This run uses the IHP SG13G2 PDK with a modified .lib file. The gates' delay, capacitance and power values were changed, so the results differ from those of the original IHP SG13G2. The other PDK files (.lef, .gds, wire RC) are unchanged.

[src/rtl/regfile_pkg.sv]
// Shared defaults and helpers for the scoreboarded register file.
package regfile_pkg;

    localparam int unsigned RF_W  = 8;
    localparam int unsigned RF_A  = 3;
    localparam int unsigned RF_LQ = 2;

    // Low bit of field `port` in a packed bus of `width`-bit fields.
    function automatic int unsigned slice_lo(input int unsigned port, input int unsigned width);
        return port * width;
    endfunction

endpackage

[src/rtl/scoreboard_regfile_if.sv]
// Decode/writeback-facing bus of the scoreboarded register file.
interface scoreboard_regfile_if
    import regfile_pkg::*;
#(
    parameter int unsigned W  = RF_W,
    parameter int unsigned A  = RF_A,
    parameter int unsigned NR = 2
);

    logic [NR-1:0]     ReadEn;
    logic [NR*A-1:0]   Raddr;
    logic [NR*W-1:0]   DataOut;
    logic              WriteEn;
    logic [A-1:0]      Waddr;
    logic [W-1:0]      DataIn;
    logic              LdIssue;
    logic [A-1:0]      LdAddr;
    logic              LdValid;
    logic [W-1:0]      LdData;
    logic [W-1:0]      JumpTarget;
    logic [2**A-1:0]   Pending;
    logic              Stall;
    logic              LdFull;
    logic              ErrWaw;

    modport master (
        output ReadEn, Raddr, WriteEn, Waddr, DataIn, LdIssue, LdAddr, LdValid, LdData,
        input  DataOut, JumpTarget, Pending, Stall, LdFull, ErrWaw
    );

    modport slave (
        input  ReadEn, Raddr, WriteEn, Waddr, DataIn, LdIssue, LdAddr, LdValid, LdData,
        output DataOut, JumpTarget, Pending, Stall, LdFull, ErrWaw
    );

endinterface

[src/rtl/ld_tag_fifo.sv]
// In-order queue of destination registers for outstanding loads.
module ld_tag_fifo #(
    parameter int unsigned A  = 3,
    parameter int unsigned LQ = 2
) (
    input  logic                      Clk,
    input  logic                      ResetN,
    input  logic                      Push,
    input  logic [A-1:0]              PushData,
    input  logic                      Pop,
    output logic [A-1:0]              Head,
    output logic                      Full,
    output logic                      Empty,
    output logic [$clog2(LQ+1)-1:0]   Count
);

    localparam int unsigned PW = $clog2(LQ);
    localparam int unsigned CW = $clog2(LQ + 1);

    logic [A-1:0]  mem_q [LQ];
    logic [PW-1:0] rd_q;
    logic [PW-1:0] wr_q;
    logic [CW-1:0] cnt_q;
    logic          do_push;
    logic          do_pop;

    assign Full    = (cnt_q == CW'(LQ));
    assign Empty   = (cnt_q == '0);
    assign Count   = cnt_q;
    assign Head    = mem_q[rd_q];
    assign do_pop  = Pop & ~Empty;
    // A pop frees the slot the push lands in, so full+pop+push is legal.
    assign do_push = Push & (~Full | do_pop);

    always_ff @(posedge Clk or negedge ResetN) begin
        if (!ResetN) begin
            rd_q  <= '0;
            wr_q  <= '0;
            cnt_q <= '0;
            for (int i = 0; i < LQ; i++) begin
                mem_q[i] <= '0;
            end
        end else begin
            if (do_push) begin
                mem_q[wr_q] <= PushData;
                wr_q        <= wr_q + PW'(1);
            end
            if (do_pop) begin
                rd_q <= rd_q + PW'(1);
            end
            cnt_q <= cnt_q + CW'(do_push) - CW'(do_pop);
        end
    end

endmodule

[src/rtl/scoreboard_regfile.sv]
// Register file with bypassed read ports, a jump-target port and a load scoreboard
// that raises Stall on read-after-load hazards.
module scoreboard_regfile
    import regfile_pkg::*;
#(
    parameter int unsigned W       = RF_W,
    parameter int unsigned A       = RF_A,
    parameter int unsigned NR      = 2,
    parameter int unsigned LQ      = RF_LQ,
    parameter int unsigned JT_REG  = (2**A) - 1,
    parameter bit          R0_ZERO = 1'b0
) (
    input logic                  Clk,
    input logic                  ResetN,
    scoreboard_regfile_if.slave  bus
);

    localparam int unsigned Depth = 2**A;
    localparam int unsigned CW    = $clog2(LQ + 1);

    logic [W-1:0]     regs_q [Depth];
    logic [W-1:0]     regs_d [Depth];
    logic [CW-1:0]    sc_q   [Depth];
    logic [CW-1:0]    sc_d   [Depth];
    logic             err_q;
    logic             err_d;
    logic [Depth-1:0] pending;

    logic [A-1:0]     ld_head;
    logic             ld_full;
    logic             ld_empty;
    logic [CW-1:0]    ld_count;
    logic             ld_pop;
    logic             ld_push;

    logic [W-1:0]     rd_data [NR];
    logic [NR*W-1:0]  data_out;
    logic [NR-1:0]    stall_vec;

    assign ld_pop  = bus.LdValid & ~ld_empty;
    assign ld_push = bus.LdIssue & (~ld_full | ld_pop);

    ld_tag_fifo #(
        .A  (A),
        .LQ (LQ)
    ) u_ld_tag_fifo (
        .Clk      (Clk),
        .ResetN   (ResetN),
        .Push     (ld_push),
        .PushData (bus.LdAddr),
        .Pop      (ld_pop),
        .Head     (ld_head),
        .Full     (ld_full),
        .Empty    (ld_empty),
        .Count    (ld_count)
    );

    // Storage next state: a returning load beats a same-cycle ALU write.
    always_comb begin
        for (int unsigned r = 0; r < Depth; r++) begin
            regs_d[r] = regs_q[r];
            if (!(R0_ZERO && r == 0)) begin
                if (ld_pop && ld_head == A'(r)) begin
                    regs_d[r] = bus.LdData;
                end else if (bus.WriteEn && bus.Waddr == A'(r)) begin
                    regs_d[r] = bus.DataIn;
                end
            end
        end
    end

    // Per-register count of queued loads; an issue and return to the same
    // register in one cycle cancel, leaving the bit set.
    always_comb begin
        for (int unsigned r = 0; r < Depth; r++) begin
            sc_d[r] = sc_q[r] + CW'(ld_push && bus.LdAddr == A'(r))
                              - CW'(ld_pop && ld_head == A'(r));
            pending[r] = (sc_q[r] != '0);
        end
    end

    always_comb begin
        err_d = err_q;
        if (bus.WriteEn && pending[bus.Waddr]) begin
            err_d = 1'b1;
        end
        if (bus.LdIssue && ld_full && !ld_pop) begin
            err_d = 1'b1;
        end
        if (bus.LdValid && ld_empty) begin
            err_d = 1'b1;
        end
    end

    always_ff @(posedge Clk or negedge ResetN) begin
        if (!ResetN) begin
            err_q <= 1'b0;
            for (int i = 0; i < Depth; i++) begin
                regs_q[i] <= '0;
                sc_q[i]   <= '0;
            end
        end else begin
            err_q <= err_d;
            for (int i = 0; i < Depth; i++) begin
                regs_q[i] <= regs_d[i];
                sc_q[i]   <= sc_d[i];
            end
        end
    end

    for (genvar i = 0; i < NR; i++) begin : g_rd
        logic [A-1:0] ra;
        logic         ld_hit;
        logic         wr_hit;

        assign ra     = bus.Raddr[slice_lo(i, A) +: A];
        assign ld_hit = ld_pop && (ld_head == ra);
        assign wr_hit = bus.WriteEn && (bus.Waddr == ra);

        always_comb begin
            if (R0_ZERO && ra == '0) begin
                rd_data[i] = '0;
            end else if (ld_hit) begin
                rd_data[i] = bus.LdData;
            end else if (wr_hit) begin
                rd_data[i] = bus.DataIn;
            end else begin
                rd_data[i] = regs_q[ra];
            end
        end

        assign stall_vec[i] = bus.ReadEn[i] & pending[ra] & ~ld_hit;
    end

    always_comb begin
        data_out = '0;
        for (int unsigned i = 0; i < NR; i++) begin
            data_out[slice_lo(i, W) +: W] = rd_data[i];
        end
    end

    assign bus.DataOut    = data_out;
    assign bus.Stall      = |stall_vec;
    assign bus.Pending    = pending;
    assign bus.LdFull     = (ld_count == CW'(LQ));
    assign bus.ErrWaw     = err_q;
    assign bus.JumpTarget = regs_q[JT_REG];

endmodule

[src/flat_wrapper.sv]
// flat-port wrapper written by rule: the top's interface ports become plain ports
module scoreboard_regfile_flat import regfile_pkg::*;
#(
    parameter int unsigned W       = RF_W,
    parameter int unsigned A       = RF_A,
    parameter int unsigned NR      = 2,
    parameter int unsigned LQ      = RF_LQ,
    parameter int unsigned JT_REG  = (2**A) - 1,
    parameter bit          R0_ZERO = 1'b0
)
  (Clk, ResetN, bus_ReadEn, bus_Raddr, bus_WriteEn, bus_Waddr, bus_DataIn, bus_LdIssue, bus_LdAddr, bus_LdValid, bus_LdData, bus_DataOut, bus_JumpTarget, bus_Pending, bus_Stall, bus_LdFull, bus_ErrWaw);
  scoreboard_regfile_if #(.W(W), .A(A), .NR(NR)) bus_i ();
  input logic Clk;
  input logic ResetN;
  input wire logic [$bits(bus_i.ReadEn)-1:0] bus_ReadEn;
  input wire logic [$bits(bus_i.Raddr)-1:0] bus_Raddr;
  input wire logic [$bits(bus_i.WriteEn)-1:0] bus_WriteEn;
  input wire logic [$bits(bus_i.Waddr)-1:0] bus_Waddr;
  input wire logic [$bits(bus_i.DataIn)-1:0] bus_DataIn;
  input wire logic [$bits(bus_i.LdIssue)-1:0] bus_LdIssue;
  input wire logic [$bits(bus_i.LdAddr)-1:0] bus_LdAddr;
  input wire logic [$bits(bus_i.LdValid)-1:0] bus_LdValid;
  input wire logic [$bits(bus_i.LdData)-1:0] bus_LdData;
  output wire logic [$bits(bus_i.DataOut)-1:0] bus_DataOut;
  output wire logic [$bits(bus_i.JumpTarget)-1:0] bus_JumpTarget;
  output wire logic [$bits(bus_i.Pending)-1:0] bus_Pending;
  output wire logic [$bits(bus_i.Stall)-1:0] bus_Stall;
  output wire logic [$bits(bus_i.LdFull)-1:0] bus_LdFull;
  output wire logic [$bits(bus_i.ErrWaw)-1:0] bus_ErrWaw;
  assign bus_i.ReadEn = bus_ReadEn;
  assign bus_i.Raddr = bus_Raddr;
  assign bus_i.WriteEn = bus_WriteEn;
  assign bus_i.Waddr = bus_Waddr;
  assign bus_i.DataIn = bus_DataIn;
  assign bus_i.LdIssue = bus_LdIssue;
  assign bus_i.LdAddr = bus_LdAddr;
  assign bus_i.LdValid = bus_LdValid;
  assign bus_i.LdData = bus_LdData;
  assign bus_DataOut = bus_i.DataOut;
  assign bus_JumpTarget = bus_i.JumpTarget;
  assign bus_Pending = bus_i.Pending;
  assign bus_Stall = bus_i.Stall;
  assign bus_LdFull = bus_i.LdFull;
  assign bus_ErrWaw = bus_i.ErrWaw;
  scoreboard_regfile #(.W(W), .A(A), .NR(NR), .LQ(LQ), .JT_REG(JT_REG), .R0_ZERO(R0_ZERO)) u_core (.Clk(Clk), .ResetN(ResetN), .bus(bus_i));
endmodule
[config.mk]
export PLATFORM = ihp-sg13g2
export DESIGN_NAME = scoreboard_regfile_flat
export DESIGN_NICKNAME = d
export VERILOG_FILES = /design/src/rtl/regfile_pkg.sv /design/src/rtl/scoreboard_regfile_if.sv /design/src/rtl/ld_tag_fifo.sv /design/src/rtl/scoreboard_regfile.sv /design/src/flat_wrapper.sv
export SDC_FILE = /design/constraint.sdc
export NUM_CORES = 1
export LEC_CHECK = 0
export BUFFER_PORTS_ARGS = -buffer_cell sg13g2_buf_4
export CORE_UTILIZATION = 45
export CTS_BUF_LIST = sg13g2_buf_2 sg13g2_buf_4 sg13g2_buf_8
export CTS_CLUSTER_SIZE = 6
export DETAILED_ROUTE_END_ITERATION = 10
export GPL_ROUTABILITY_DRIVEN = 0
export HOLD_SLACK_MARGIN = 0.1
export LIB_FILES = /design/modified/sg13g2_stdcell_typ_1p20V_25C.lib
export PLACE_DENSITY_LB_ADDON = 0.3
export SETUP_SLACK_MARGIN = 0.15
export SLEW_MARGIN = 20
export SYNTH_ARGS = -nofsm -noshare
export SYNTH_HDL_FRONTEND = slang
export SYNTH_SLANG_ARGS = --single-unit
[constraint.sdc]
create_clock -name Clk -period 2.59 [get_ports Clk]
set_clock_uncertainty 0.15 [all_clocks]
set_input_delay 0.518 -clock Clk [delete_from_list [all_inputs] [get_ports Clk]]
set_output_delay 0.518 -clock Clk [all_outputs]
set_load 0.05 [all_outputs]
[ihp-sg13g2_excerpts/config.mk]
# From ihp-sg13g2/config.mk (excerpt)
# The design's config.mk overrides what is set with ?=.
export DONT_USE_CELLS += \
sg13g2_lgcp_1 \
sg13g2_sighold \
sg13g2_slgcp_1 \
sg13g2_dfrbp_2
export CORE_MARGIN ?= 17.5
export PLACE_DENSITY ?= 0.65
export MIN_ROUTING_LAYER    ?= Metal2
export MAX_ROUTING_LAYER    ?= Metal5
[ihp-sg13g2_excerpts/tech.lef]
# From ihp-sg13g2/lef/sg13g2_tech.lef (excerpt)
LAYER Metal1
  TYPE ROUTING ;
  DIRECTION HORIZONTAL ;
  PITCH 0.42 ;
  WIDTH 0.16 ;
END Metal1
LAYER Metal2
  TYPE ROUTING ;
  DIRECTION VERTICAL ;
  PITCH 0.48 ;
  WIDTH 0.20 ;
END Metal2
LAYER Metal3
  TYPE ROUTING ;
  DIRECTION HORIZONTAL ;
  PITCH 0.42 ;
  WIDTH 0.20 ;
END Metal3
LAYER Metal4
  TYPE ROUTING ;
  DIRECTION VERTICAL ;
  PITCH 0.48 ;
  WIDTH 0.20 ;
END Metal4
LAYER Metal5
  TYPE ROUTING ;
  DIRECTION HORIZONTAL ;
  PITCH 0.42 ;
  WIDTH 0.20 ;
END Metal5
# From ihp-sg13g2/lef/sg13g2_stdcell.lef (excerpt)
SITE CoreSite
  CLASS CORE ;
  SIZE 0.48 BY 3.78 ;
END CoreSite
[ihp-sg13g2_excerpts/setRC.tcl]
# From ihp-sg13g2/setRC.tcl (excerpt)
# Resistance in kohm and capacitance in pF, per um of wire. Final timing uses extracted values instead.
set_layer_rc -layer Metal2 -resistance 2.53519E-03 -capacitance 1.69121E-04
set_layer_rc -layer Metal3 -resistance 1.54329E-03 -capacitance 1.82832E-04
set_layer_rc -layer Metal4 -resistance 6.31424E-04 -capacitance 1.66454E-04
set_layer_rc -layer Metal5 -resistance 6.84051E-04 -capacitance 8.57431E-05
set_wire_rc -signal -resistance 2.07259E-03 -capacitance 1.73072E-04
set_wire_rc -clock -resistance 2.48603E-03 -capacitance 1.44812E-04
[ihp-sg13g2_excerpts/modified/cells.lib]
/* modified .lib (not the original values) */
/* An excerpt, not the whole library; the values are the modified ones that the flow read. Cells:
   for some kinds of gate, the type with the most total area after synthesis of run 1. Some cells of
   the worst setup path after synthesis of run 1 are included. Some of that path's arcs have their
   delay table, with only the index points near the path's slews and loads. Of an arc's conditions,
   only those that set its delay on the path are kept. Further tables are examples, with their first
   few index points only. Everything else is left out. */
/* /design/modified/sg13g2_stdcell_typ_1p20V_25C.lib (modified) */
library (sg13g2_stdcell_typ_1p20V_25C) {
  delay_model : table_lookup;
  capacitive_load_unit (1,pf);
  leakage_power_unit : "1pW";
  time_unit : "1ns";
  voltage_unit : "1V";
  nom_voltage : 1.2;
  power_lut_template (POWER_7x7ds1) {
    variable_1 : input_transition_time;
    variable_2 : total_output_net_capacitance;
  }
  lu_table_template (TIMING_DELAY_7x7ds1) {
    variable_1 : input_net_transition;
    variable_2 : total_output_net_capacitance;
  }
  power_lut_template (passive_POWER_7x1ds1) {
    variable_1 : input_transition_time;
  }
  cell (sg13g2_a21oi_1) {
    area : 9.072;
    cell_leakage_power : 77.8444;
    pin (Y) {
      direction : "output";
      function : "!((A1*A2)+B1)";
      timing () {
        related_pin : "A2";
        timing_sense : negative_unate;
        timing_type : combinational;
        cell_rise (TIMING_DELAY_7x7ds1) {
          index_1 ("0.0186, 0.0966, 0.174");
          index_2 ("0.001, 0.0234");
          values ( \
            "0.0939568, 0.318831", \
            "0.142143, 0.375579", \
            "0.171233, 0.423184" \
          );
        }
        cell_fall (TIMING_DELAY_7x7ds1) {
          index_1 ("0.0966, 0.174, 0.3294");
          index_2 ("0.001, 0.0234");
          values ( \
            "0.124018, 0.300247", \
            "0.15639, 0.355548", \
            "0.201414, 0.446749" \
          );
        }
      }
      internal_power () {
        related_pin : "B1";
        rise_power (POWER_7x7ds1) {
          index_1 ("0.0186, 0.0966");
          index_2 ("0.001, 0.0234");
          values ( \
            "0.00143311, 0.00171904", \
            "0.00139512, 0.00156001" \
          );
        }
      }
    }
    pin (A1) {
      direction : "input";
      capacitance : 0.00394824;
      rise_capacitance : 0.00391156;
      fall_capacitance : 0.00398492;
    }
    pin (A2) {
      direction : "input";
      capacitance : 0.00399483;
      rise_capacitance : 0.00405552;
      fall_capacitance : 0.00393414;
    }
    pin (B1) {
      direction : "input";
      capacitance : 0.00377056;
      rise_capacitance : 0.00386293;
      fall_capacitance : 0.0036782;
    }
  }
  cell (sg13g2_and3_1) {
    area : 12.7008;
    cell_leakage_power : 137.862;
    pin (X) {
      direction : "output";
      function : "(A*B*C)";
      timing () {
        related_pin : "A";
        timing_sense : positive_unate;
        timing_type : combinational;
        cell_rise (TIMING_DELAY_7x7ds1) {
          index_1 ("0.0186, 0.0966, 0.174");
          index_2 ("0.001, 0.0234");
          values ( \
            "0.164518, 0.30288", \
            "0.222711, 0.362007", \
            "0.265074, 0.407179" \
          );
        }
      }
    }
    pin (A) {
      direction : "input";
      capacitance : 0.00355001;
      rise_capacitance : 0.00354004;
      fall_capacitance : 0.00355996;
    }
    pin (B) {
      direction : "input";
      capacitance : 0.00352017;
      rise_capacitance : 0.00357914;
      fall_capacitance : 0.00346121;
    }
    pin (C) {
      direction : "input";
      capacitance : 0.00353147;
      rise_capacitance : 0.00360725;
      fall_capacitance : 0.00345569;
    }
  }
  cell (sg13g2_buf_1) {
    area : 7.2576;
    cell_leakage_power : 71.7061;
    pin (X) {
      direction : "output";
      function : "A";
    }
    pin (A) {
      direction : "input";
      capacitance : 0.00314611;
      rise_capacitance : 0.00318689;
      fall_capacitance : 0.00310533;
    }
  }
  cell (sg13g2_buf_4) {
    area : 14.5152;
    pin (X) {
      direction : "output";
      function : "A";
      timing () {
        related_pin : "A";
        timing_sense : positive_unate;
        timing_type : combinational;
        cell_rise (TIMING_DELAY_7x7ds1) {
          index_1 ("0.0186, 0.0966, 0.174");
          index_2 ("0.001, 0.0936, 0.156");
          values ( \
            "0.0850352, 0.175766, 0.228593", \
            "0.135074, 0.227225, 0.279776", \
            "0.170483, 0.265601, 0.31795" \
          );
        }
      }
    }
    pin (A) {
      direction : "input";
      capacitance : 0.00514599;
      rise_capacitance : 0.00536429;
      fall_capacitance : 0.0049277;
    }
  }
  cell (sg13g2_dfrbpq_1) {
    area : 48.9888;
    cell_leakage_power : 515.621;
    pin (Q) {
      direction : "output";
      function : "IQ";
      timing () {
        related_pin : "CLK";
        timing_sense : non_unate;
        timing_type : rising_edge;
        cell_rise (TIMING_DELAY_7x7ds1) {
          index_1 ("0.0186, 0.0966, 0.174");
          index_2 ("0.001, 0.0234");
          values ( \
            "0.207895, 0.294669", \
            "0.257864, 0.345404", \
            "0.292004, 0.379383" \
          );
        }
      }
    }
    pin (CLK) {
      direction : "input";
      capacitance : 0.00274198;
      rise_capacitance : 0.00293966;
      fall_capacitance : 0.00251136;
      internal_power () {
        rise_power (passive_POWER_7x1ds1) {
          index_1 ("0.0186, 0.0966");
          values ( \
            "0.00684902, 0.00660951" \
          );
        }
      }
    }
    pin (D) {
      direction : "input";
      capacitance : 0.00140542;
      rise_capacitance : 0.00139543;
      fall_capacitance : 0.00141542;
    }
    pin (RESET_B) {
      direction : "input";
      capacitance : 0.00503579;
      rise_capacitance : 0.00504562;
      fall_capacitance : 0.0050276;
    }
    ff (IQ,IQN) {
      clear : "RESET_B'";
      clocked_on : "CLK";
      next_state : "D";
    }
  }
  cell (sg13g2_inv_1) {
    area : 5.4432;
    cell_leakage_power : 47.8824;
    pin (Y) {
      direction : "output";
      function : "!(A)";
      timing () {
        related_pin : "A";
        timing_sense : negative_unate;
        timing_type : combinational;
        cell_rise (TIMING_DELAY_7x7ds1) {
          index_1 ("0.0186, 0.0966, 0.174");
          index_2 ("0.001, 0.0234, 0.039");
          values ( \
            "0.0261172, 0.107819, 0.162734", \
            "0.0505884, 0.161771, 0.218874", \
            "0.0628133, 0.204508, 0.268271" \
          );
        }
      }
    }
    pin (A) {
      direction : "input";
      capacitance : 0.00321154;
      rise_capacitance : 0.0032695;
      fall_capacitance : 0.0031536;
    }
  }
  cell (sg13g2_mux2_1) {
    area : 18.144;
    cell_leakage_power : 192.144;
    pin (X) {
      direction : "output";
      function : "(!S*A0)+(S*A1)";
      timing () {
        related_pin : "A1";
        timing_sense : positive_unate;
        timing_type : combinational;
        cell_fall (TIMING_DELAY_7x7ds1) {
          index_1 ("0.0186, 0.0966, 0.174");
          index_2 ("0.0234, 0.039, 0.0648");
          values ( \
            "0.252499, 0.307649, 0.393572", \
            "0.300522, 0.355959, 0.441991", \
            "0.338961, 0.394802, 0.481428" \
          );
        }
      }
      internal_power () {
        related_pin : "S";
        rise_power (POWER_7x7ds1) {
          index_1 ("0.0186, 0.0966, 0.174");
          index_2 ("0.001, 0.0234");
          values ( \
            "0.00644451, 0.00671473", \
            "0.00637966, 0.00663618", \
            "0.0063575, 0.00656376" \
          );
        }
      }
    }
    pin (A0) {
      direction : "input";
      capacitance : 0.00367033;
      rise_capacitance : 0.00372637;
      fall_capacitance : 0.00361427;
    }
    pin (A1) {
      direction : "input";
      capacitance : 0.00380769;
      rise_capacitance : 0.00386351;
      fall_capacitance : 0.00375186;
    }
    pin (S) {
      direction : "input";
      capacitance : 0.00666641;
      rise_capacitance : 0.0067275;
      fall_capacitance : 0.00660532;
    }
  }
  cell (sg13g2_mux4_1) {
    area : 38.1024;
    pin (X) {
      direction : "output";
      function : "(A0*(!S0*!S1))+(A1*(S0*!S1))+(A2*(!S0*S1))+(A3*(S0*S1))";
      timing () {
        related_pin : "S0";
        timing_sense : negative_unate;
        timing_type : combinational;
        when : "(A2 * !A3 * S1)";
        cell_fall (TIMING_DELAY_7x7ds1) {
          index_1 ("0.0966, 0.174");
          index_2 ("0.001, 0.0234");
          values ( \
            "0.344609, 0.46339", \
            "0.381737, 0.500388" \
          );
        }
      }
    }
    pin (A0) {
      direction : "input";
      capacitance : 0.00367277;
      rise_capacitance : 0.00373016;
      fall_capacitance : 0.00361537;
    }
    pin (A1) {
      direction : "input";
      capacitance : 0.00364286;
      rise_capacitance : 0.00369673;
      fall_capacitance : 0.003589;
    }
    pin (A2) {
      direction : "input";
      capacitance : 0.00367099;
      rise_capacitance : 0.0037261;
      fall_capacitance : 0.00361588;
    }
    pin (A3) {
      direction : "input";
      capacitance : 0.00375251;
      rise_capacitance : 0.00380607;
      fall_capacitance : 0.00369893;
    }
    pin (S0) {
      direction : "input";
      capacitance : 0.0108884;
      rise_capacitance : 0.0129765;
      fall_capacitance : 0.00880031;
    }
    pin (S1) {
      direction : "input";
      capacitance : 0.00662383;
      rise_capacitance : 0.00669676;
      fall_capacitance : 0.0065509;
    }
  }
  cell (sg13g2_nand2_1) {
    area : 7.2576;
    cell_leakage_power : 77.9958;
    pin (Y) {
      direction : "output";
      function : "!(A*B)";
      timing () {
        related_pin : "A";
        timing_sense : negative_unate;
        timing_type : combinational;
        cell_rise (TIMING_DELAY_7x7ds1) {
          index_1 ("0.0186, 0.0966, 0.174");
          index_2 ("0.001, 0.0234");
          values ( \
            "0.0272616, 0.104232", \
            "0.0524467, 0.155416", \
            "0.0650152, 0.19597" \
          );
        }
      }
    }
    pin (A) {
      direction : "input";
      capacitance : 0.00354969;
      rise_capacitance : 0.003601;
      fall_capacitance : 0.00349839;
    }
    pin (B) {
      direction : "input";
      capacitance : 0.00366309;
      rise_capacitance : 0.00380812;
      fall_capacitance : 0.00351805;
    }
  }
  cell (sg13g2_nor2b_1) {
    area : 9.072;
    cell_leakage_power : 126.35;
    pin (Y) {
      direction : "output";
      function : "!(A+!B_N)";
      timing () {
        related_pin : "A";
        timing_sense : negative_unate;
        timing_type : combinational;
        cell_rise (TIMING_DELAY_7x7ds1) {
          index_1 ("0.0186, 0.0966, 0.174");
          index_2 ("0.001, 0.0234");
          values ( \
            "0.0487444, 0.231961", \
            "0.0803907, 0.280637", \
            "0.0974505, 0.326787" \
          );
        }
      }
    }
    pin (A) {
      direction : "input";
      capacitance : 0.00321583;
      rise_capacitance : 0.00329712;
      fall_capacitance : 0.00313454;
    }
    pin (B_N) {
      direction : "input";
      capacitance : 0.00249252;
      rise_capacitance : 0.00252574;
      fall_capacitance : 0.00245931;
    }
  }
  cell (sg13g2_o21ai_1) {
    area : 9.072;
    cell_leakage_power : 159.566;
    pin (Y) {
      direction : "output";
      function : "!((A1+A2)*B1)";
      timing () {
        related_pin : "A1";
        timing_sense : negative_unate;
        timing_type : combinational;
        cell_rise (TIMING_DELAY_7x7ds1) {
          index_1 ("0.0186, 0.0966");
          index_2 ("0.001, 0.0234, 0.039");
          values ( \
            "0.0661731, 0.221391, 0.327674", \
            "0.0943948, 0.253472, 0.360035" \
          );
        }
      }
    }
    pin (A1) {
      direction : "input";
      capacitance : 0.00323669;
      rise_capacitance : 0.00332561;
      fall_capacitance : 0.00314776;
    }
    pin (A2) {
      direction : "input";
      capacitance : 0.00320698;
      rise_capacitance : 0.00338644;
      fall_capacitance : 0.00302751;
    }
    pin (B1) {
      direction : "input";
      capacitance : 0.00308124;
      rise_capacitance : 0.00316764;
      fall_capacitance : 0.00299485;
    }
  }
  cell (sg13g2_or2_1) {
    area : 9.072;
    cell_leakage_power : 89.6181;
    pin (X) {
      direction : "output";
      function : "(A+B)";
      timing () {
        related_pin : "A";
        timing_sense : positive_unate;
        timing_type : combinational;
        cell_rise (TIMING_DELAY_7x7ds1) {
          index_1 ("0.0186, 0.0966, 0.174");
          index_2 ("0.001, 0.0234, 0.039");
          values ( \
            "0.0969507, 0.210427, 0.285131", \
            "0.160872, 0.275248, 0.350044", \
            "0.202095, 0.317966, 0.392691" \
          );
        }
      }
    }
    pin (A) {
      direction : "input";
      capacitance : 0.00271563;
      rise_capacitance : 0.00270523;
      fall_capacitance : 0.00272601;
    }
    pin (B) {
      direction : "input";
      capacitance : 0.00252683;
      rise_capacitance : 0.00258386;
      fall_capacitance : 0.0024698;
    }
  }
  cell (sg13g2_xnor2_1) {
    area : 14.5152;
    cell_leakage_power : 171.395;
    pin (Y) {
      direction : "output";
      function : "!(A^B)";
      timing () {
        related_pin : "A";
        timing_sense : non_unate;
        timing_type : combinational;
        cell_rise (TIMING_DELAY_7x7ds1) {
          index_1 ("0.0186, 0.0966, 0.174");
          index_2 ("0.001, 0.0234");
          values ( \
            "0.0571159, 0.195736", \
            "0.0860347, 0.229512", \
            "0.104, 0.258685" \
          );
        }
      }
    }
    pin (A) {
      direction : "input";
      capacitance : 0.00579044;
      rise_capacitance : 0.00582463;
      fall_capacitance : 0.00575626;
    }
    pin (B) {
      direction : "input";
      capacitance : 0.00524096;
      rise_capacitance : 0.0052629;
      fall_capacitance : 0.00521902;
    }
  }
}
# results with the modified .lib
Yosys cells after proc, flatten, opt, wreduce, memory -nomap -nowiden:

Cells that the tools add are included.

* flip-flop bits (word level): 91

* $add $sub $neg: 20
* $lt $le $gt $ge: 8
* eq/ne operators: 26
* muxes and demuxes: 41
* bitwise logic cells: 18
* reduce and logical (&&, ||, !) cells: 56

Operators by type and width (number)
* 8-bit 2-to-1 mux: 24
* 8-bit binary-select mux with 3-bit select: 2
* 3-bit == test, second input constant: 12
* 1-bit logical AND: 33
* 2-bit nonzero test: 16
* 2-bit by 1-bit adder with 2-bit output: 9
* 3-bit by 2-bit == test with 1-bit output, second input constant: 6
* 2-bit by 1-bit subtractor with 2-bit output: 9
* 3-bit == test: 4
* 3-bit by 4-bit less-than comparator with 1-bit output, second input constant: 3
* 3-bit 2-to-1 mux: 4
* 1-bit binary-select mux with 3-bit select: 3
* 3-bit by 1-bit == test with 1-bit output, second input constant: 3
* 3-bit logical NOT: 3
* 1-bit bitwise AND: 8
* 4-bit >= comparator, second input constant: 2
* 3-bit inverter with 4-bit output: 2
* 6-bit bitwise mux: 1
* 1-bit 2-to-1 mux: 6
* 2-bit >= comparator, second input constant: 2
* 1-bit inverter: 4
* 1-bit inverter with 2-bit output: 2
* 3-bit demux with 1-bit select: 1
* 3-bit nonzero test: 1
* 7 further kinds: 9

Depth between registers and ports, before layout:

Gate-level depths: netlist of run 1.

* depth in word-level cells: 9
* depth in mapped cells: 8
* mapped depth without buffers: 6

Cells and area by module:

Synthesis of run 1 repeated with hierarchy kept, for this count alone.

* cells, all modules: 646
* area, all modules: 12136.4 µm²

By module, submodules not included
* scoreboard_regfile: times used 1, cells an instance 605, area each 11267.4 µm², sequential area each 3968.1 µm²
* ld_tag_fifo: times used 1, cells an instance 41, area each 869.1 µm², sequential area each 489.9 µm²

Worst setup path after synthesis of run 1:

No wires, ideal clock.

* path type: input-to-output
* start point: in bus_Raddr[5]
* end point: out bus_DataOut[10]
* arrival time: 2.073 ns
* data required time: 1.922 ns
* path slack: -0.151 ns
* stages: 6
* buffers on the path: 2
* cells stage by stage: buf_4 buf_4 mux4_1 a21oi_1 a21oi_1 mux2_1

* cells in the longest elaborated chain, start to end: 6
* elaborated cells between the ends (all ways): 10
* those cells by class: eq/ne: 2; mux: 5; bitwise: 1; reduce/logical: 2

Ends and longest elaborated chain
* start, declared: line flat_wrapper.sv:16 `input wire logic [$bits(bus_i.Raddr)-1:0] bus_Raddr;`
* 3-bit inverter with 4-bit output (implied by the code): line scoreboard_regfile.sv:128 `rd_data[i] = regs_q[ra];`
* 8-bit binary-select mux with 3-bit select: line scoreboard_regfile.sv:128
* 8-bit 2-to-1 mux (implied by the code) (2 in a row): line scoreboard_regfile.sv:128
* 8-bit 2-to-1 mux: line scoreboard_regfile.sv:125 `end else if (wr_hit) begin`
* 8-bit 2-to-1 mux (*): line scoreboard_regfile.sv:123 `end else if (ld_hit) begin`
* end, declared: line flat_wrapper.sv:24 `output wire logic [$bits(bus_i.DataOut)-1:0] bus_DataOut;`

Mark *: on every way between the ends. The rest lies on a longest branch, timed or not. The select of a mux whose other input is x is not followed.

Worst setup path after layout of run 1:

* start point: reg u_core.u_ld_tag_fifo.rd_q
* end point: out bus_DataOut[4]

* cells in the longest elaborated chain, start to end: 7

Ends and longest elaborated chain
* start, declared: line ld_tag_fifo.sv:21 `logic [PW-1:0] rd_q;`
* start signal, assigned: line ld_tag_fifo.sv:49 `rd_q <= rd_q + PW'(1);`
* 1-bit inverter with 2-bit output (implied by the code): line ld_tag_fifo.sv:30 `assign Head = mem_q[rd_q];`
* 3-bit 2-to-1 mux (implied by the code) (3 in a row): line ld_tag_fifo.sv:30
* 3-bit == test: line scoreboard_regfile.sv:117 `assign ld_hit = ld_pop && (ld_head == ra);`
* 1-bit logical AND: line scoreboard_regfile.sv:117
* 8-bit 2-to-1 mux: line scoreboard_regfile.sv:123

No other way between the ends. The select of a mux whose other input is x is not followed.

Cells and area after synthesis of run 1, for the excerpt's cell types:

Instances and area
* dfrbpq_1: number 91, total area 4458.0 µm²
* mux2_1: number 109, total area 1977.7 µm²
* mux4_1: number 36, total area 1371.7 µm²
* a21oi_1: number 78, total area 707.6 µm²
* xnor2_1: number 34, total area 493.5 µm²
* nor2b_1: number 52, total area 471.7 µm²
* buf_1: number 48, total area 348.4 µm²
* nand2_1: number 22, total area 159.7 µm²
* o21ai_1: number 15, total area 136.1 µm²
* buf_4: number 5, total area 72.6 µm²
* or2_1: number 8, total area 72.6 µm²
* inv_1: number 11, total area 59.9 µm²
* and3_1: number 2, total area 25.4 µm²
* other types (20): number 117, total area 1117.4 µm²
* total: number 628, total area 11472.2 µm²

Worst setup path after synthesis of run 1, arc by arc:

No wires, ideal clock.

* path type: input-to-output
* arrival at the input port: 0.5180 ns

Arc by arc
* buf_4: pins A -> X, edge in and out rise -> rise, input transition 0.0000 ns, fanout 10, output load 0.1150 pF, arc delay 0.1816 ns
* buf_4: pins A -> X, edge in and out rise -> rise, input transition 0.1539 ns, fanout 10, output load 0.1226 pF, arc delay 0.2800 ns
* mux4_1: pins S0 -> X, edge in and out rise -> fall, input transition 0.1645 ns, fanout 1, output load 0.0039 pF, arc delay 0.3927 ns
* a21oi_1: pins A2 -> Y, edge in and out fall -> rise, input transition 0.0631 ns, fanout 1, output load 0.0041 pF, arc delay 0.1528 ns
* a21oi_1: pins A2 -> Y, edge in and out rise -> fall, input transition 0.1167 ns, fanout 1, output load 0.0038 pF, arc delay 0.1548 ns
* mux2_1: pins A1 -> X, edge in and out fall -> fall, input transition 0.0979 ns, fanout 1, output load 0.0500 pF, arc delay 0.3933 ns

* arrival time: 2.0733 ns
* data required time: 1.9220 ns
* path slack: -0.1513 ns

# results with the modified .lib
==> impl_metrics.json, run 1 <==
{
  "clkTransAtPathRegs_ps": 40,
  "grt_pass1_vias": 5353,
  "n_tap_cell": 0,
  "worst_pin_slew_ps": 642,
  "dp_hpwl_mm": 20.7,
  "multi_input_area_um2": 6380,
  "period_needed_ps": 2610,
  "syn_inst": 628,
  "relSlewSlack": 0.744,
  "use_metal4": 0.00510,
  "use_metal2": 0.235,
  "start_util": 0.465,
  "worst_ir_drop_vdd_uv": 4990,
  "die_y_um": 195,
  "critPathMaxFanout": 8,
  "antenna_found_initial": 0,
  "syn-num-nets": 663,
  "critPathLaunchType": "register",
  "num_vias": 5212,
  "grt_max_degree": 17,
  "syn-mean-instance-area_um2": 18.3,
  "wl_metal3_mm": 11.7,
  "syn_to_final_growth_pct": 21.7,
  "core_um2": 24700,
  "grt_pass1_wl_mm": 40.5,
  "leakage_nw": 645,
  "min_period_over_period": 1.01,
  "final-setup-viol-count": 8,
  "cpMostUsedCell": "mux2_2",
  "cts_tree": "built",
  "powerDensity_nw_per_um2": 397,
  "hold_path_class": "register to register",
  "min_from": "u_core.sc_q[3]",
  "htreeDepth": 4,
  "synthXorXnorAreaFrac": 0.0481,
  "final_util": 0.565,
  "violations": "fanout limit, setup timing",
  "drtIter0Drc": 323,
  "row_count": 41,
  "seq_area_frac_synth": 0.389,
  "drc": 0,
  "status": "finished with violations",
  "yosys_warnings": 1,
  "fin_ws_ps": -19.3,
  "cp.arrival_ps": 1940,
  "antenna_cells": 0,
  "synth_compound_area_frac": 0.0827,
  "synth_comb_area_leader": "multiplexers",
  "dieArea_um2": 37900,
  "synthSimpleGateAreaFrac": 0.123,
  "fmax_mhz": 383,
  "crit_path_max_incr_delay_ps": 330,
  "io-pin-count": 70,
  "wl_per_cell_um": 35.1,
  "final_antenna_net_count": 0,
  "endpoint_kind": "output pin",
  "crit_type": "register to output pin",
  "drive_gt1_frac": 0.226,
  "cts.sinks": 91,
  "track_usage": 0.0940,
  "rsz0062_at_grt": "yes",
  "syn_area_um2": 11500,
  "crit_start": "u_core.u_ld_tag_fifo.rd_q",
  "viasPerCell": 6.81,
  "clk_latency_ps": 320,
  "seq_area_um2": 4460,
  "metal4_length_mm": 1.19,
  "wl_mm": 26.8,
  "regToRegStartpoint": "u_core.u_ld_tag_fifo.rd_q",
  "globalRoutemetal3Util": 0.147,
  "synth.area.mux_share": 0.294,
  "crit_chain": "mux2_2, xnor2_1, nand4_1, buf_4, mux2_2, buf_8",
  "cap_violations": 0,
  "numCtsBuffers": 17,
  "cts_buffer_depth": 2,
  "portBuffers": 69,
  "dr.pass1.iters": 4,
  "hold_viol_final": 0,
  "drv_fanout": 1,
  "fp.dieW_um": 195,
  "cp_data_required_time_ps": 1920,
  "wl_metal2_mm": 14.0,
  "fin_nets": 797,
  "top_usage_layer": "Metal2",
  "cp_slowest_cell": "mux2_2",
  "fillerInstances": 1301,
  "yosysUniqueCellTypes": 33,
  "synth-seq-cells": 91,
  "timing.final.max_slew_violations": 0,
  "total_power_w": 0.00554,
  "gr-total-overflow": 0,
  "root_buffer": "buf_8"
}
==> power breakdown <==
group / internal [W] / switching [W]
clock: 0.000292 / 0.000398
sequential: 0.00177 / 0.000472
combinational: 0.00111 / 0.00150
==> repair_timing <==
action / CTS / global route
endpoints found under the setup margin: 17 / 24
pin swaps: 10 / 6
endpoints found under the hold margin: 0 / 0
hold buffers: 0 / 0
resized for setup: 41 / 15
setup buffers: 6 / 5
==> cell usage in the layout (no fill, tap or decap), types with 8 or more instances in the layout <==
cell type / instances
inv_1: 15
o21ai_1: 15
mux4_1: 36
mux2_2: 19
dfrbpq_1: 90
a21oi_2: 8
nand2_1: 21
buf_2: 17
xnor2_1: 34
a21oi_1: 71
buf_4: 57
buf_8: 48
nor2b_1: 51
nor2_1: 51
mux2_1: 91
buf_1: 77
buf_16: 8
==> flip-flops by register name (all words and copies together) (netlist names) <==
name                        flops
u_core.bus.ErrWaw               1
u_core.sc_q                    16
u_core.u_ld_tag_fifo.wr_q       1
u_core.regs_q                  56
u_core.u_ld_tag_fifo.Count      2
u_core.u_ld_tag_fifo.mem_q      6
u_core.bus.JumpTarget           8
u_core.u_ld_tag_fifo.rd_q       1
==> cells in the mapped netlist <==
master	n	area [µm²]
and2_1	1	9.07
buf_16	1	45.4
mux4_1	36	1370
mux2_2	1	20.0
dfrbpq_1	91	4460
nor2b_2	2	25.4
a21oi_2	1	14.5
nand2_2	1	10.9
nand2_1	22	160
or3_1	1	12.7
a22oi_1	7	75.9
or2_1	8	72.6
buf_8	1	23.6
buf_1	48	348
and3_1	2	25.4
nor3_2	2	32.7
mux2_1	109	1980
nand2b_1	2	18.1
nor2b_1	52	472
a21oi_1	78	708
nand3_1	7	63.5
or4_1	1	14.5
xor2_1	4	58.1
buf_4	5	72.6
nor2_1	55	399
xnor2_1	34	494
inv_1	11	59.9
o21ai_1	15	136
nand3b_1	2	25.4
a221oi_1	1	14.5
nor3_1	2	18.1
buf_2	20	181
nand4_1	5	54.4
==> worst max-delay path, delay by kind of cell, from the launching register on <==
kind / cells / cell delay [ps]
xor+xnor: 1 / 110
buf+inv: 2 / 360
flops: 1 / 300
mux: 2 / 610
simple gates: 1 / 220
==> per-stage QoR <==
step	setup TNS [ps]	hold WS, ps	cell area, µm²	instances	setup slack (ps)
CTS	-128	216	13800	760	-20.7
global route	-1810	226	14000	765	-145
floorplan	0	183	11600	628	150
detailed placement	-1240	201	13000	732	-185
global placement	-1160	196	13000	732	-220
finish	-89.7	216	14000	765	-19.3
==> path summary, 6_finish.rpt <==
path / endpoint / slack (ps) / depth (start not counted)
max reg2reg: u_core.bus.JumpTarget[3] / 310 / 6
min: u_core.sc_q[3] / 220 / 1
min reg2reg: u_core.sc_q[3] / 220 / 1
max: bus_DataOut[4] / -20 / 6
min in group asynchronous: u_core.sc_q[9] / 320 / 1
max in group asynchronous: u_core.bus.JumpTarget[6] / 1190 / 3
==> layout make-up <==
cell class | count | share of cell area
clock inverters | 5 | 0.00195
flip-flops and latches | 91 | 0.319
multi-input cells | 451 | 0.457
clock buffers | 17 | 0.0287
repair buffers | 190 | 0.189
inverters | 11 | 0.00442
==> logic make-up (layout without fill, tap and decap cells) <==
| family | Yosys count | after routing |
|---|---|---|
| AOI/OAI and AO/OA | 102 | 102 |
| xor gates and xnor gates | 38 | 38 |
| buffers and inverters | 86 | 223 |
| DFF | 91 | 91 |
| muxes | 146 | 146 |
| and+or+nand+nor | 165 | 165 |
==> routing by layer <==
metal,vias up,share of wire
Metal5,-,0.00034
Metal4,2,0.044
Metal3,163,0.44
Metal2,2471,0.52
Metal1,2576,-
No activity file was read; power rests on OpenSTA's default activity.
==> run 2, diff against run 1 <==
--- a/config.mk
+++ b/config.mk
@@ -14,7 +14,7 @@
 export HOLD_SLACK_MARGIN = 0.1
 export LIB_FILES = /design/modified/sg13g2_stdcell_typ_1p20V_25C.lib
 export PLACE_DENSITY_LB_ADDON = 0.3
-export SETUP_SLACK_MARGIN = 0.15
+export SETUP_SLACK_MARGIN = 0.3
 export SLEW_MARGIN = 20
 export SYNTH_ARGS = -nofsm -noshare
 export SYNTH_HDL_FRONTEND = slang
# results with the modified .lib
==> impl_metrics.json, run 2 (same netlist as run 1, synthesis figures left out) <==
{
  "leakage_nw": 647,
  "timing.final.max_slew_violations": 0,
  "fin_nets": 803,
  "final-setup-viol-count": 13,
  "layout_common_cells": "mux2_1, dfrbpq_1, buf_1",
  "drc": 0,
  "final_util": 0.564,
  "fillerInstances": 1288,
  "numCtsBuffers": 17,
  "die_y_um": 195,
  "io-pin-count": 70,
  "intPower_w": 0.00318,
  "dieArea_um2": 37900,
  "cp_data_required_time_ps": 1920,
  "clk_latency_ps": 320,
  "wl_metal2_mm": 12.8,
  "clkTransAtPathRegs_ps": 40,
  "gr-total-overflow": 0,
  "htreeDepth": 4,
  "crit_path_max_incr_delay_ps": 290,
  "wl_metal3_mm": 11.3,
  "top_register": "u_core.regs_q",
  "num_vias": 5040,
  "clkPwrFrac": 0.122,
  "root_buffer": "buf_8",
  "drv_fanout": 1,
  "drive_gt1_frac": 0.226,
  "worst_ir_drop_vdd_uv": 8290,
  "metal4_length_mm": 1.24,
  "status": "finished with violations",
  "start_util": 0.465,
  "power_switching_w": 0.00233,
  "hold_buffers": 0,
  "path_delay_family": "buffers and inverters",
  "wl_mm": 25.4,
  "p_seq_frac": 0.401,
  "wl_per_cell_um": 33.0,
  "grt_max_degree": 17,
  "viasPerCell": 6.54,
  "dr.pass1.iters": 4,
  "worstPathBufferInverterCount": 4,
  "largest_reg_flops": 56,
  "n_tap_cell": 0,
  "syn_to_final_growth_pct": 21.3,
  "layout_commonest_cell": "mux2_1",
  "critPathLaunchType": "input port",
  "worst_pin_slew_ps": 636,
  "grt_pass1_vias": 5281,
  "rsz0062_at_grt": "yes",
  "track_usage": 0.0904,
  "holdWs_ps": 216,
  "crit_chain": "buf_4, buf_8, buf_2, mux4_1, a21oi_1, a21oi_1, mux2_2, buf_8",
  "critPathMaxFanout": 8,
  "core_um2": 24700,
  "cp.arrival_ps": 1970,
  "period_needed_ps": 2640,
  "relSlewSlack": 0.746,
  "crit_type": "input port to output pin",
  "antenna_found_initial": 0,
  "fin_ws_ps": -51.7,
  "swShare": 0.422,
  "hold_path_class": "register to register",
  "cts_tree": "built",
  "antenna_cells": 0,
  "fmax_mhz": 379,
  "combPwrFrac": 0.477,
  "hold_viol_final": 0,
  "fp.dieW_um": 195,
  "row_count": 41,
  "min_period_over_period": 1.02,
  "final_antenna_net_count": 0,
  "violations": "fanout limit, setup timing",
  "cp_slowest_cell": "mux2_2",
  "endpoint_kind": "output pin",
  "powerDensity_nw_per_um2": 396,
  "cts.sinks": 91,
  "grt_pass1_wl_mm": 38.9,
  "drtIter0Drc": 334,
  "highest_layer": "Metal5",
  "cts_buffer_depth": 2,
  "dp_hpwl_mm": 20.0,
  "portBuffers": 69,
  "cap_violations": 0
}
-- run 2: changes by cell type in the layout (fill, tap and decap cells not counted), sizes merged --
cell and delta:
buf +6
-- run 2: cell type report --
cell class,instances,area [µm²],share of cell area
Timing Repair Buffer,196,2590,0.186
Clock inverter,5,27.2,0.00196
Clock buffer,17,401,0.0288
Inverter,11,61.7,0.00443
Multi-Input combinational cell,451,6380,0.459
Sequential cell,91,4460,0.321
-- run 2: what timing repair did --
item,CTS,global route
setup buffers,6,8
pin swaps,9,8
endpoints found under the hold margin,0,0
gates resized for setup,47,9
endpoints found under the setup margin,30,65
-- run 2: worst paths after layout --
check / start / endpoint / slack [ps] / depth (start not counted)
worst max-delay path: bus_Raddr[3] / bus_DataOut[13] / -50 / 8
worst min register to register: u_core.sc_q[5] / u_core.sc_q[5] / 220 / 1
max in group asynchronous: ResetN / u_core.bus.JumpTarget[2] / 1240 / 3
min in group asynchronous: ResetN / u_core.u_ld_tag_fifo.mem_q[3] / 340 / 1
worst max register to register: u_core.u_ld_tag_fifo.rd_q / u_core.regs_q[17] / 420 / 9
worst min-delay path: u_core.sc_q[5] / u_core.sc_q[5] / 220 / 1
-- run 2: through the flow --
stage	setup TNS, ps	cell area, µm²	power, W	std cells	setup slack (ps)
2_1_floorplan	0	11700	0.00394	628	210
3_3_place_gp	-1210	13000	0.00459	733	-158
3_5_place_dp	-1850	13000	0.00465	735	-246
4_1_cts	-724	13800	0.00551	763	-71.1
5_1_grt	-2650	13900	0.00585	771	-190
6_report	-293	13900	0.00551	771	-51.7
-- run 2: power groups by stage --
stage | Combinational [W] | Sequential, W | Clock [W]
after floorplan | 0.00187 | 0.00207 | 0
after global placement | 0.00239 | 0.00219 | 0
after detailed placement | 0.00243 | 0.00221 | 0
after CTS | 0.00261 | 0.00221 | 0.000691
after global routing | 0.00284 | 0.00228 | 0.000739
final | 0.00262 | 0.00221 | 0.000674
-- run 2: routing by layer --
layer	vias to the layer above	track usage
Metal1	2587	-
Metal2	2322	0.223
Metal3	127	0.143
Metal4	4	0.00429
Metal5	-	0
==> run 3, diff against run 2 <==
--- a/config.mk
+++ b/config.mk
@@ -5,6 +5,7 @@
 export SDC_FILE = /design/constraint.sdc
 export NUM_CORES = 1
 export LEC_CHECK = 0
+export ABC_AREA = 1
 export BUFFER_PORTS_ARGS = -buffer_cell sg13g2_buf_4
 export CORE_UTILIZATION = 45
 export CTS_BUF_LIST = sg13g2_buf_2 sg13g2_buf_4 sg13g2_buf_8
# results with the modified .lib
==> impl_metrics.json, run 3 <==
{
  "top_register": "u_core.regs_q",
  "syn-mean-instance-area_um2": 12.2,
  "track_usage": 0.104,
  "dieArea_um2": 41300,
  "final_util": 0.528,
  "cp_data_required_time_ps": 1920,
  "setup_tns_ps": -869,
  "ff2ff_setup_slack_ps": 390,
  "drc": 0,
  "cp_slowest_cell": "dfrbpq_2",
  "hold_viol_final": 0,
  "crit_path_max_incr_delay_ps": 310,
  "yosys-top-cells-area": "dfrbpq_1, nand3_1, o21ai_1, nand2_1, xnor2_1",
  "layout_common_cells": "nand3_1, o21ai_1, nand2_1",
  "fin_nets": 1227,
  "htreeDepth": 4,
  "critPathLaunchType": "register",
  "relSlewSlack": 0.803,
  "synthFlopType": "dfrbpq_1",
  "root_buffer": "buf_8",
  "path_delay_family": "buffers and inverters",
  "fp.dieW_um": 203,
  "syn_inst": 1045,
  "start_util": 0.457,
  "grt_pass1_wl_mm": 49.0,
  "io-pin-count": 70,
  "endpoint_kind": "output pin",
  "wl_metal2_mm": 15.8,
  "synth-seq-cells": 91,
  "yosysUniqueCellTypes": 24,
  "yosysMostFrequentCell": "nand3_1",
  "wl_mm": 31.8,
  "fmax_mhz": 369,
  "grt_max_degree": 17,
  "cpMostUsedCell": "o21ai_1",
  "cap_violations": 0,
  "row_count": 44,
  "num_vias": 7390,
  "grt_pass1_vias": 7301,
  "numCtsBuffers": 17,
  "portBuffers": 69,
  "n_tap_cell": 0,
  "cts.sinks": 91,
  "final_antenna_net_count": 0,
  "antenna_found_initial": 0,
  "rsz0062_at_grt": "yes",
  "largest_reg_flops": 56,
  "clk_latency_ps": 330,
  "violations": "fanout limit, setup timing",
  "dr.pass1.iters": 5,
  "seq_area_frac_synth": 0.350,
  "wl_metal3_mm": 14.2,
  "fin_ws_ps": -118,
  "metal4_length_mm": 1.80,
  "hold_path_class": "register to register",
  "powerDensity_nw_per_um2": 372,
  "cts_tree": "built",
  "die_y_um": 203,
  "clkTransAtPathRegs_ps": 40,
  "critPathMaxFanout": 6,
  "gr-total-overflow": 0,
  "core_um2": 27900,
  "dp_hpwl_mm": 26.1,
  "cts_buffer_depth": 2,
  "period_needed_ps": 2710,
  "syn_area_um2": 12700,
  "syn_to_final_growth_pct": 15.6,
  "final-setup-viol-count": 17,
  "drtIter0Drc": 525,
  "holdWs_ps": 238,
  "wl_per_cell_um": 26.6,
  "synthTopCellsByCount": "nand3_1, nand2_1, o21ai_1",
  "timing.final.max_slew_violations": 0,
  "yosysTopAreaCell": "dfrbpq_1",
  "crit_type": "register to output pin",
  "worst_pin_slew_ps": 494,
  "worst_ir_drop_vdd_uv": 11700,
  "hold_buffers": 0,
  "min_period_over_period": 1.05,
  "drive_gt1_frac": 0.158,
  "layout_commonest_cell": "nand3_1",
  "viasPerCell": 6.18,
  "worstPathBufferInverterCount": 3,
  "syn-num-nets": 1080,
  "crit_chain": "buf_1, nand2_1, o21ai_1, xnor2_1, nor2_1, nand2_2, buf_8, o21ai_1, o21ai_1, buf_4",
  "yosys_warnings": 1,
  "drv_fanout": 1,
  "cp.arrival_ps": 2040,
  "synthDominantCellAreaShare": 0.350,
  "pre_cts_ws_ps": 14.1,
  "status": "finished with violations",
  "antenna_cells": 0,
  "leakage_nw": 752
}
==> run 3: area by class of cell <==
class	instances	area (µm²)
Clock buffer	17	401
Clock inverter	5	27.2
Fill cell	1693	13100
Inverter	109	660
Multi-Input combinational cell	772	6970
Sequential cell	91	4460
Timing Repair Buffer	201	2200
==> run 3: logic make-up (layout without fill, tap and decap cells) <==
| group | Yosys count | count (layout) | synth area share |
|---|---|---|---|
| XOR/XNOR | 46 | 46 | 0.0524 |
| AND/OR/NAND/NOR | 546 | 546 | 0.359 |
| AO/OA/AOI/OAI | 180 | 180 | 0.128 |
| flip-flops | 91 | 91 | 0.350 |
| buffers and inverters | 182 | 332 | 0.111 |
==> run 3: worst register-to-register path, delay by kind of cell, from the launching register on <==
| kind | cells | stage delay (ps) |
|---|---|---|
| AOI/OAI and AO/OA | 3 | 270 |
| buffers and inverters | 6 | 940 |
| DFF | 1 | 300 |
| and+or+nand+nor | 3 | 370 |
==> run 3: final timing paths <==
check / depth (start not counted) / end / startpoint
worst max-delay path: 10 / bus_DataOut[5] / u_core.u_ld_tag_fifo.rd_q
min in group asynchronous: 1 / u_core.sc_q[8] / ResetN
worst min register to register: 1 / u_core.u_ld_tag_fifo.wr_q / u_core.u_ld_tag_fifo.wr_q
max in group asynchronous: 3 / u_core.regs_q[12] / ResetN
worst min-delay path: 1 / u_core.u_ld_tag_fifo.wr_q / u_core.u_ld_tag_fifo.wr_q
worst max register to register: 12 / u_core.regs_q[49] / u_core.u_ld_tag_fifo.rd_q
==> run 3: metrics by stage <==
step                std cells  area [µm²]  total power, W
floorplan                1045       12900         0.00384
global placement         1164       14000         0.00459
detailed placement       1164       14000         0.00463
CTS                      1191       14600         0.00541
global route             1195       14700         0.00587
finish                   1195       14700         0.00547
==> run 3: report_power, final <==
| group | switching, W | internal, W |
|---|---|---|
| registers | 0.000369 | 0.00175 |
| logic | 0.00194 | 0.000711 |
| clock network | 0.000413 | 0.000292 |
==> run 3: routing by layer <==
metal   track usage  up-vias  part of all wire
Metal1            -     3763                 -
Metal2        0.254     3386              0.50
Metal3        0.168      241              0.45
Metal4      0.00270        0             0.057
Metal5            0        -                 0
==> run 3: timing repair <==
action,in CTS,in global routing
cloned,0,0
gates resized for setup,21,24
endpoints found under the setup margin,79,75
hold endpoints to repair,0,0
pin swaps,8,4
setup buffers,5,4
